### config.mk
export PLATFORM = asap7
export DESIGN_NAME = serial_loader
export DESIGN_NICKNAME = d
export VERILOG_FILES = /design/src/rtl/serial_loader.sv
export SDC_FILE = /design/constraint.sdc
export NUM_CORES = 1
export LEC_CHECK = 0
export BUFFER_PORTS_ARGS = -buffer_cell BUFx2_ASAP7_75t_R
export CORE_MARGIN = 1.2
export CORE_UTILIZATION = 58
export CORNER = TC
export CTS_CLUSTER_SIZE = 14
export DETAILED_ROUTE_END_ITERATION = 8
export PLACE_DENSITY = 0.92
export RECOVER_POWER = 25
export SLEW_MARGIN = 20
export SYNTH_ARGS = -nofsm -noshare
export SYNTH_HDL_FRONTEND = slang
export SYNTH_SLANG_ARGS = --single-unit
### constraint.sdc
# times in ps, capacitances in fF
create_clock -name clk -period 400 [get_ports clk]
set_clock_uncertainty 15 [all_clocks]
set_input_delay 80 -clock clk [delete_from_list [all_inputs] [get_ports clk]]
set_output_delay 80 -clock clk [all_outputs]
set_load 0.5 [all_outputs]
### src/rtl/serial_loader.sv
// Parallel-to-serial feeder: captures a word on start and emits it MSB-first
// on ld, one bit per enabled clock, with a start/busy/done handshake.
module serial_loader #(
    parameter int WIDTH = 6,
    parameter int CNT_W = 5
) (
    input  logic             clk,
    input  logic             clr,
    input  logic             start,
    input  logic [WIDTH-1:0] data,
    input  logic             en,
    output logic             ld,
    output logic             busy,
    output logic             done,
    output logic [CNT_W-1:0] bit_cnt
);

    typedef enum logic [1:0] {
        IDLE  = 2'd0,
        SHIFT = 2'd1,
        DONE  = 2'd2
    } state_t;

    localparam logic [CNT_W-1:0] LAST = CNT_W'(WIDTH - 1);
    localparam logic [CNT_W-1:0] FULL = CNT_W'(WIDTH);

    state_t           state_q, state_d;
    logic [WIDTH-1:0] shadow_q, shadow_d;
    logic [CNT_W-1:0] cnt_q, cnt_d;

    always_ff @(posedge clk or posedge clr) begin
        if (clr) begin
            state_q  <= IDLE;
            shadow_q <= '0;
            cnt_q    <= '0;
        end else begin
            state_q  <= state_d;
            shadow_q <= shadow_d;
            cnt_q    <= cnt_d;
        end
    end

    always_comb begin
        state_d  = state_q;
        shadow_d = shadow_q;
        cnt_d    = cnt_q;
        unique case (state_q)
            IDLE: begin
                if (start) begin
                    shadow_d = data;
                    cnt_d    = '0;
                    state_d  = SHIFT;
                end
            end
            SHIFT: begin
                if (en) begin
                    shadow_d = {shadow_q[WIDTH-2:0], 1'b0};
                    if (cnt_q == LAST) begin
                        cnt_d   = FULL;
                        state_d = DONE;
                    end else begin
                        cnt_d = cnt_q + 1'b1;
                    end
                end
            end
            DONE: begin
                cnt_d   = '0;
                state_d = IDLE;
            end
            default: begin
                cnt_d   = '0;
                state_d = IDLE;
            end
        endcase
    end

    // Outputs decode registered state only, so ld has no input-to-output path.
    always_comb begin
        ld      = 1'b0;
        busy    = 1'b0;
        done    = 1'b0;
        bit_cnt = cnt_q;
        unique case (state_q)
            IDLE: begin
                ld = 1'b0;
            end
            SHIFT: begin
                busy = 1'b1;
                ld   = shadow_q[WIDTH-1];
            end
            DONE: begin
                done = 1'b1;
            end
            default: begin
                ld = 1'b0;
            end
        endcase
    end

endmodule

# Yosys cells after proc, flatten, opt, wreduce, memory -nomap -nowiden
# Cells that the tools add are included.
totals:
  ff_bits: 13
  in_bits: 10
  out_inout_bits: 8
  wordCells: 29
classes:
  add_sub_neg: 1
  eq_ne: 6
  n_mux: 14
  reduce_logical: 5
ops:
  columns: ["operator", "n"]
  rows:
  - ["2-to-1 mux 5 bit", 3]
  - ["2-to-1 mux 6 bit", 2]
  - ["case mux 6 bit (2 select lines)", 1]
  - ["case mux 5 bit (2 select lines)", 1]
  - ["2-to-1 mux 2 bit", 3]
  - ["!= test 2 bit (second input constant)", 3]
  - ["AND reduction 3 bit", 2]
  - ["adder 5 x 1 -> 5 bit (second input constant)", 1]
  - ["equality test 5 x 3 -> 1 bit (second input constant)", 1]
  - ["case mux 2 bit (2 select lines)", 1]
  - ["2-to-1 mux 1 bit", 3]
  - ["equality test 2 x 1 -> 1 bit (second input constant)", 1]
  - ["equality test 2 bit (second input constant)", 1]
  - ["zero test 2 bit", 1]
  - ["AND reduction 2 bit", 1]
  - ["nonzero test 2 bit", 1]

# Longest topological paths before layout
# Gate-level depths: netlist of the first run.
logic_depth:
  word_depth: 4
  mapped_depth: 6
  mapped_depth_nobuf: 5

# Worst setup path before layout of the first run
# OpenSTA, ideal clock, no wires.
synth_path:
  path_type: "flip-flop to output port"
  start: "register state_q[1]"
  end: "output ld"
  arrival_time_ps: 140.1
  required_ps: 305.0
  path_slack_ps: 164.9
  path_stages_with_launch: 4
  n_path_buf: 2
  path_cell_list: "DFFASRHQNx1 BUFx3 BUFx2 AND3x1"
synth_between:
  elab_chain_cells: 2
synth_rtl:
  columns: ["element", "line", "text"]
  rows:
  - ["from (decl)", "27", "state_t state_q, state_d;"]
  - ["from (signal assigned)", "37", "state_q <= state_d;"]
  - ["equality test 2 x 1 -> 1 bit", "83", "unique case (state_q)"]
  - ["2-to-1 mux 1 bit", "83", null]
  - ["to (decl)", "12", "output logic ld,"]
# Every way passes these cells.

# Final worst setup path of the first run
layout_path:
  start: "register state_q[0]"
  end: "output busy"
layout_between:
  elab_chain_cells: 2
layout_rtl:
  columns: ["element", "line", "text"]
  rows:
  - ["equality test 2 x 1 -> 1 bit", "83", null]
  - ["2-to-1 mux 1 bit", "83", null]
  - ["to (decl)", "13", "output logic busy,"]
# Every way passes these cells.

==> results of run 1 <==
power by group through the flow:
stage	Sequential (µW)	Combinational [µW]	Clock, µW
final	72.8	105	30.7
after global routing	74.2	109	32.6
after CTS	72.7	104	31.1
after detailed placement	73.9	103	0
after global placement	72.9	102	0
after floorplan	68.1	90.6	0
logic make-up after synthesis:
logic type	share of synthesized area [%]
AO/OA/AOI/OAI	25.0
AND/OR/NAND/NOR	19.5
buffers and inverters	9.96
flip-flops	43.7
XOR/XNOR	1.42
other	0.388
flip-flops by register name, indices dropped and copies added (netlist names):
signal	cells
bit_cnt	5
shadow_q	6
state_q	2
metrics by stage:
step                      area (µm²)  hold slack [ps]
after floorplan                 11.8             60.3
after global placement          13.7             63.9
after detailed placement        13.7             66.6
after CTS                       14.1             42.8
after global routing            14.1             43.8
final                           14.1             42.1
worst max-delay path: stages, from the launching register on:
cell and delay [ps]:
DFFASRHQNx1 97, INVx4 29, NAND2x2 26, INVx2 16, BUFx2 22
routing by layer:
layer | part of all wire (%) | wire length (µm)
M7 | 0 | 0
M6 | 0 | 0
M5 | 6.2 | 14
M4 | 9.3 | 21
M3 | 50 | 112
M2 | 34 | 76
cell type report:
cell class	instances	share of cell area (%)
Tap cell	30	6.20
Timing Repair Buffer	18	9.40
Tie cell	13	4.03
Sequential cell	13	34.9
Multi-Input combinational cell	53	36.7
Clock buffer	4	3.00
Inverter	16	5.79
layout by cell type, fill, tap and decap left out, drive strengths merged:
master	instances
OR4	2
AND5	1
NAND2	3
INV	16
TIEHI	13
NOR2	4
AND3	9
AO21	17
BUF	22
OA21	6
OA211	2
AO32	2
DFFASRHQN	13
XNOR2	1
OR3	1
AND2	2
AND4	1
OAI21	2
final timing paths:
kind	start	end	slack [ps]
min reg2reg	shadow_q[4]	shadow_q[4]	67
max in group asynchronous	clr	state_q[1]	304
max reg2reg	state_q[0]	bit_cnt[3]	144
min	clr	shadow_q[5]	42
max	state_q[0]	busy	71
min in group clk	en	bit_cnt[4]	52
==> impl_metrics.py, run 1 <==
metrics = {
    "logic_synthesis": {
        "postSynthAreaPerCell_um2": 0.131,
        "synth.yosys.seq_area_share_pct": 43.7,
        "synth.cells.most_frequent": "AO21x1 (16), DFFASRHQNx1 (13), INVx1 (12)",
        "synth_area_leaders": "DFFASRHQNx1 (44%), AO21x1 (12%), AND3x1 (7.0%)",
        "synth_seq_cells": 13,
        "yosysTopAreaCellShare_pct": 43.7,
        "netlist_area_um2": 11.3,
        "synth_warnings": 1,
        "postSynth.asyncResetShare_pct": 100,
        "syn_inst": 86,
        "synth_largest_area_cell": "DFFASRHQNx1",
        "yosysMostFrequentCell": "AO21x1",
        "synth_cell_type_count": 24,
        "synth_top_flop_cell": "DFFASRHQNx1",
    },
    "grt": {
        "grt_start_max_net_pins": 14,
        "grt_pass1_wl_um": 360,
        "grt_util_m4_pct": 2.66,
        "grt_util_all_layers_pct": 6.64,
        "globalRoutem2Util_pct": 13.0,
        "grt.m3_usage_pct": 13.3,
        "grt-busiest-layer": "M3",
        "number_of_global_route_vias_before_repair": 793,
        "global_route.overflow_total": 0,
    },
    "drt": {
        "num_vias": 898,
        "drc": 0,
        "drt-initial-drc-count": 25,
        "detail-route-antenna-nets": 0,
        "routed_wirelength_um": 225,
        "wl_per_cell_um": 1.53,
        "routed_via_density": 6.11,
        "drt_first_pass_iters": 2,
    },
    "power_and_ir_drop": {
        "pwr-share-clk_pct": 14.8,
        "p_leak_uw": 0.00997,
        "total_power_uw": 208,
        "power_frac_seq_pct": 35.0,
        "vdd_ir_drop_max_uv": 4430,
        "p_per_area_nw_per_um2": 14800,
        "switching_power_summed_over_all_nets_uw": 76.2,
        "combPwrFrac_pct": 50.3,
        "switching_share_pct": 36.6,
        "internal_power_uw": 132,
    },
    "sta": {
        "setup_repair_after_global_routing_missed_its_margin": "no",
        "finalSetupViolations": 0,
        "finalHoldViolations": 0,
        "fin_crit_sh_pct": 82.1,
        "period_needed_ps": 329,
        "fin_setup_tns_ps": 0,
        "max_freq_mhz": 3040,
        "timing.final.ws_setup_ps": 71.4,
        "maxSlewViolCount": 0,
        "tightest_slew_ps": 105,
        "max-slew-margin-rel_pct": 67.2,
    },
    "final_layout": {
        "final_nets": 128,
        "multi_input_area_um2": 5.18,
        "num-fill-cells": 87,
        "stdcell_count": 147,
        "final_core_util_pct": 80.7,
        "layout.area.seq_um2": 4.93,
        "areaGrowthSynthToFinish_pct": 25.2,
        "num_antenna_cells": 0,
        "drive_above_1_share_pct": 34.2,
    },
    "placement": {
        "hpwlAfterDp_um": 177,
        "place_ws_ps": 124,
        "globalplace.congestion": 0.505,
        "placed_cells": 143,
        "portBuffers": 17,
    },
    "worst_setup_path": {
        "reg2reg_depth": 4,
        "worst_setup_path_end_kind": "output port",
        "crit_required_ps": 305,
        "worstSetupPathType": "reg -> out",
        "worst-endpoint-arrival_ps": 234,
        "critPathLaunchType": "register",
        "timing.critical_path.fanout_max": 10,
    },
    "die": {
        "dieWidth_um": 6.81,
        "initial_core_util_pct": 64.4,
        "io_pins": 18,
        "die_y_um": 6.81,
        "core_area_um2": 17.5,
        "die_area_um2": 46.3,
        "rows": 15,
    },
    "outcome": {
        "outcome": "finished, final reports clean",
    },
    "clock_network": {
        "cts_inserted_buffers": 3,
        "cts_max_level": 1,
        "cts-resized-gates": 0,
        "clock_tree_from_tritoncts": "done",
        "clk_latency_ps": 42,
        "buffers_inserted_during_post_cts_setup_optimization": 0,
        "cts-root-to-sink-buffers": 2,
        "cts.hold.buffers_added": 0,
        "clock-root-buffer": "BUFx2",
        "cts_sink_cnt": 13,
        "clkSlewWorstSetupHoldPaths_ps": 25,
    },
    "min_path": {
        "worst_hold_path_type": "in -> async",
    },
    "flow_run": {
        "drv.max_cap_violation_count": 0,
    },
}
(Power assumes the default switching activity.)
==> inputs of run 2 (changes only) <==
- CORE_UTILIZATION: 58 -> 48
- PLACE_DENSITY: 0.92 -> 0.83
- clock period: 400 -> 270 ps (I/O delays scaled with it)
==> run 2 against run 1 <==
  * Sequential power grew 41%
  * Final cell count increased by 7.5%
  * Sequential share of layout area fell by 1.4 points
  * Combinational power is 61% higher
  * Global-route usage shrank 0.47 points
  * Via count rose by 4.6%
  * Register-to-register slack lost 130 ps
  * Sequential cell count unchanged
  * Highest routed layer unchanged
==> impl_metrics.py, run 2 (synthesized netlist as in run 1, its figures left out) <==
metrics = {
    "die": {
        "io_pins": 18,
        "rows": 17,
        "dieWidth_um": 7.25,
        "die_area_um2": 52.5,
        "core_area_um2": 21.8,
        "initial_core_util_pct": 51.7,
        "die_y_um": 7.25,
    },
    "clock_network": {
        "cts_sink_cnt": 13,
        "cts-root-to-sink-buffers": 2,
        "clock-root-buffer": "BUFx2",
        "clock_tree_from_tritoncts": "done",
        "cts_max_level": 1,
        "clk_latency_ps": 43,
        "cts.hold.buffers_added": 0,
        "clkSlewWorstSetupHoldPaths_ps": 26,
        "cts-resized-gates": 0,
        "cts_inserted_buffers": 3,
    },
    "worst_setup_path": {
        "crit-reg2reg-capture": "bit_cnt[1]",
        "timing.critical_path.buf_inv": 2,
        "timing.critical_path.fanout_max": 9,
        "reg2reg_from": "state_q[0]",
        "cpLargestDelayFamily": "flip-flops",
        "critPathLaunchType": "register",
        "worst_path_largest_cell_delay_ps": 81,
        "worst_setup_path_end_kind": "output port",
        "crit_required_ps": 201,
        "worst-endpoint-arrival_ps": 194,
        "worstSetupPathType": "reg -> out",
        "crit_path_start": "state_q[1]",
        "timing.critical_path.depth": 3,
        "reg2reg_depth": 6,
        "worst_path_cell_trace": "BUFx3 -> NOR2x1 -> BUFx2",
        "worst_path_max_delay_cell": "DFFASRHQNx1",
        "crit_end": "done",
        "regToRegSetupSlack_ps": 11,
    },
    "final_layout": {
        "final_nets": 135,
        "drive_above_1_share_pct": 37.9,
        "largest_register_ffs": 6,
        "areaGrowthSynthToFinish_pct": 30.5,
        "num_antenna_cells": 0,
        "finished_layout_cell_area_um2": 14.7,
        "leading_cell_type_in_the_layout_fill_and_taps_excluded": "BUFx2",
        "registers.top_by_ff_count": "shadow_q",
        "num-fill-cells": 119,
        "most_used_cells_in_the_layout_excluding_fill_and_tap_cells": "BUFx2 (21), AO21x1 (16), DFFASRHQNx1 (13), TIEHIx1 (13), INVx1 (12)",
    },
    "outcome": {
        "outcome": "finished, final reports clean",
    },
    "sta": {
        "fin_crit_sh_pct": 97.5,
        "maxSlewViolCount": 0,
        "period_needed_ps": 263,
        "finalSetupViolations": 0,
        "max_freq_mhz": 3800,
        "max-slew-margin-rel_pct": 65.2,
        "finalHoldViolations": 0,
        "timing.final.ws_setup_ps": 6.67,
        "setup_repair_after_global_routing_missed_its_margin": "yes",
        "tightest_slew_ps": 111,
        "worst_hold_slack_ps": 17.1,
    },
    "drt": {
        "drc": 0,
        "drt-initial-drc-count": 54,
        "drt_first_pass_iters": 2,
        "drt-m2-wl_um": 89,
        "num_vias": 939,
        "detail-route-antenna-nets": 0,
        "m3WireLength_um": 122,
        "top_routing_layer_in_use": "M5",
        "routed_wirelength_um": 239,
        "wl_per_cell_um": 1.51,
        "routed_via_density": 5.94,
        "wl_m4_um": 16,
    },
    "placement": {
        "place_ws_ps": 29.9,
        "post_dp_cell_area_um2": 13.9,
        "portBuffers": 17,
        "globalplace.congestion": 0.472,
        "hpwlAfterDp_um": 174,
    },
    "min_path": {
        "worst_hold_path_type": "in -> async",
    },
    "grt": {
        "number_of_global_route_vias_before_repair": 895,
        "grt_pass1_wl_um": 393,
        "global_route.overflow_total": 0,
        "grt_util_all_layers_pct": 6.17,
        "grt_start_max_net_pins": 14,
    },
    "power_and_ir_drop": {
        "p_per_area_nw_per_um2": 20900,
        "vdd_ir_drop_max_uv": 6480,
        "p_leak_uw": 0.0110,
    },
    "flow_run": {
        "drv.max_cap_violation_count": 0,
    },
}
## run 2: cell types whose count changed in the layout (fill, tap and decap cells not counted)
| cell | change |
|---|---|
| BUFx2 | +1 |
| BUFx10 | -1 |
| BUFx3 | +7 |
## run 2: worst min-delay path by stage
stage / start / to / cells past startpoint / slack (ps)
floorplan: clr / bit_cnt[0] / 1 / 45
global placement: shadow_q[0] / shadow_q[0] / 2 / 63
detailed placement: shadow_q[0] / shadow_q[0] / 2 / 64
CTS: clr / bit_cnt[0] / 2 / 19
global route: clr / bit_cnt[0] / 2 / 20
finish: clr / shadow_q[4] / 2 / 17
## run 2: area by class of cell
class	count	area (µm²)	share of cell area, %
Inverter	16	0.816	5.55
Timing Repair Buffer	25	1.94	13.2
Tie cell	13	0.569	3.87
Tap cell	34	0.991	6.74
Sequential cell	13	4.93	33.5
Clock buffer	4	0.292	1.98
Multi-Input combinational cell	53	5.18	35.2
## run 2: power by group
part | switching, µW | internal [µW]
Combinational | 75.1 | 94.2
Sequential | 19.2 | 84.2
Clock | 19.7 | 15.1
Total | 114 | 194
## run 2: through the flow
stage          cells  total power, µW  util, %  TNS, ps
4_1_cts          156              301     66.6        0
5_1_grt          158              320     67.4    -1.07
3_5_place_dp     148              264     63.7        0
3_3_place_gp     148              261     63.7        0
2_1_floorplan     98              235        -        0
6_report         158              308     67.4        0
## run 2: routing by layer
metal,GRT usage (%),vias up
M1,-,354
M3,12.7,63
M5,2.92,0
M7,0,-
M2,12.4,502
M4,2.19,20
M6,0,0
## run 2: timing repair
action,in CTS,in global routing
setup buffers,4,2
endpoints found under the setup margin,2,1
hold endpoints to repair,0,0
pin swaps,0,1
==> inputs of run 3 (changes only) <==
- BUFFER_PORTS_ARGS: -buffer_cell BUFx2_ASAP7_75t_R -> default
- CORE_UTILIZATION: 48 -> 54
- DONT_BUFFER_PORTS: default -> 1
- PLACE_DENSITY: 0.83 -> 0.82
==> run 3 against run 2 <==
  * Clock-buffer cell count unchanged
  * Die area down 7.5%
  * Core utilization about the same
  * Worst hold slack worse by 15 ps
  * Critical endpoint is now shadow_q[4]
  * First-iteration DRC count down 30%
  * Sequential cell count unchanged
  * Via count down 12%
  * Maximum frequency up 8.1%
  * Power down 9.2%
  * Worst setup slack better by 20 ps
  * Register-to-register slack better by 15 ps
==> impl_metrics.py, run 3 (synthesized netlist as in run 1, its figures left out) <==
metrics = {
    "sta": {
        "max-slew-margin-rel_pct": 65.3,
        "fin_crit_sh_pct": 90.2,
        "max_freq_mhz": 4110,
        "finalHoldViolations": 0,
        "fin_setup_tns_ps": 0,
        "period_needed_ps": 244,
        "tightest_slew_ps": 111,
        "setup_repair_after_global_routing_missed_its_margin": "no",
        "finalSetupViolations": 0,
        "maxSlewViolCount": 0,
        "timing.final.ws_setup_ps": 26.4,
    },
    "power_and_ir_drop": {
        "power_frac_seq_pct": 36.8,
        "p_per_area_nw_per_um2": 21400,
        "p_leak_uw": 0.00888,
        "switching_power_summed_over_all_nets_uw": 105,
        "internal_power_uw": 175,
        "pwr-share-clk_pct": 11.7,
        "combPwrFrac_pct": 51.5,
        "vdd_ir_drop_max_uv": 6720,
        "switching_share_pct": 37.5,
    },
    "final_layout": {
        "leading_cell_type_in_the_layout_fill_and_taps_excluded": "AO21x1",
        "num_antenna_cells": 0,
        "registers.top_by_ff_count": "shadow_q",
        "most_used_cells_in_the_layout_excluding_fill_and_tap_cells": "AO21x1 (16), DFFASRHQNx1 (13), TIEHIx1 (13), INVx1 (12), AND3x1 (9)",
        "areaGrowthSynthToFinish_pct": 15.9,
        "drive_above_1_share_pct": 25.2,
        "final_nets": 114,
        "largest_register_ffs": 6,
    },
    "worst_setup_path": {
        "crit_required_ps": 279,
        "crit_path_start": "state_q[0]",
        "critPathLaunchType": "register",
        "timing.critical_path.fanout_max": 6,
        "reg2reg_from": "state_q[0]",
        "worst-endpoint-arrival_ps": 252,
        "worst_setup_path_end_kind": "register",
        "worstSetupPathType": "reg -> reg",
    },
    "placement": {
        "globalplace.congestion": 0.472,
        "hpwlAfterDp_um": 161,
        "place_ws_ps": 18.5,
        "portBuffers": 0,
    },
    "min_path": {
        "worst_hold_path_type": "in -> reg",
        "holdCritStartpoint": "en",
    },
    "clock_network": {
        "clock-root-buffer": "BUFx2",
        "cts_max_level": 1,
        "cts.hold.buffers_added": 0,
        "clock_tree_from_tritoncts": "done",
        "clk_latency_ps": 41,
        "cts_sink_cnt": 13,
        "clkSlewWorstSetupHoldPaths_ps": 24,
        "cts-root-to-sink-buffers": 2,
        "cts_inserted_buffers": 3,
    },
    "die": {
        "die_area_um2": 48.6,
        "die_y_um": 6.97,
        "core_area_um2": 19.4,
        "rows": 16,
        "initial_core_util_pct": 58.2,
        "dieWidth_um": 6.97,
        "io_pins": 18,
    },
    "drt": {
        "routed_wirelength_um": 202,
        "routed_via_density": 6.10,
        "drt-initial-drc-count": 38,
        "wl_per_cell_um": 1.50,
        "drc": 0,
        "drt_first_pass_iters": 3,
        "num_vias": 824,
        "detail-route-antenna-nets": 0,
        "drt-m2-wl_um": 70,
        "wl_m4_um": 21,
        "m3WireLength_um": 99,
    },
    "grt": {
        "number_of_global_route_vias_before_repair": 740,
        "grt_start_max_net_pins": 14,
        "grt_util_all_layers_pct": 5.33,
        "grt_pass1_wl_um": 339,
        "global_route.overflow_total": 0,
    },
    "flow_run": {
        "drv.max_cap_violation_count": 0,
    },
    "outcome": {
        "outcome": "finished, final reports clean",
    },
}
[run 3: what timing repair did]
item | 4_1_cts | 5_1_grt
endpoints found under the hold margin | 0 | 0
setup endpoints to repair | 2 | 0
resized for setup | 0 | 0
setup buffers | 3 | 0
[run 3: path summary, 6_finish.rpt]
check                      cells past startpoint  slack, ps           to
setup / recovery                               5         26  shadow_q[4]
hold reg to reg                                2         65  shadow_q[0]
max in group asynchronous                      1        214   bit_cnt[0]
hold / removal                                 1          2   bit_cnt[4]
min in group asynchronous                      1          3  shadow_q[5]
setup reg to reg                               5         26  shadow_q[4]
[run 3: metal layers]
metal	track usage [%]	vias to the layer above	part of all wire (%)
M1	-	312	-
M2	11.5	438	35
M3	10.4	59	49
M4	2.21	15	10
M5	2.00	0	5.0
M6	0	0	0
M7	0	-	0
[run 3: critical path: stages, from the launching register on]
cell and delay [ps]:
DFFASRHQNx1 75, BUFx3 35, NAND2x2 17, OAI21x1 23, NAND2x1 31, OA21x2 30
[run 3: area by class of cell]
cell class	count	area [µm²]
tap	32	0.933
fill	106	6.30
sequential	13	4.93
timing repair buffer	4	0.350
tie	13	0.569
clock buffer	4	0.292
multi-input combinational	53	5.18
inverter	16	0.816
[run 3: power groups by stage]
stage	clock [µW]	combinational (µW)	sequential, µW
after floorplan	0	134	101
after global placement	0	134	108
after detailed placement	0	136	109
after CTS	33.1	144	103
after global routing	34.6	152	105
final	32.7	144	103
[run 3: per-stage QoR]
| step | instances | utilization (%) | power [µW] | hold slack, ps | instance area (µm²) |
|---|---|---|---|---|---|
| after floorplan | 98 | - | 235 | 44.6 | 11.8 |
| after global placement | 128 | 64.6 | 242 | 49.6 | 12.5 |
| after detailed placement | 128 | 64.6 | 245 | 50.0 | 12.5 |
| after CTS | 135 | 67.5 | 280 | 1.98 | 13.1 |
| after global routing | 135 | 67.5 | 291 | 0.617 | 13.1 |
| final | 135 | 67.5 | 279 | 2.43 | 13.1 |
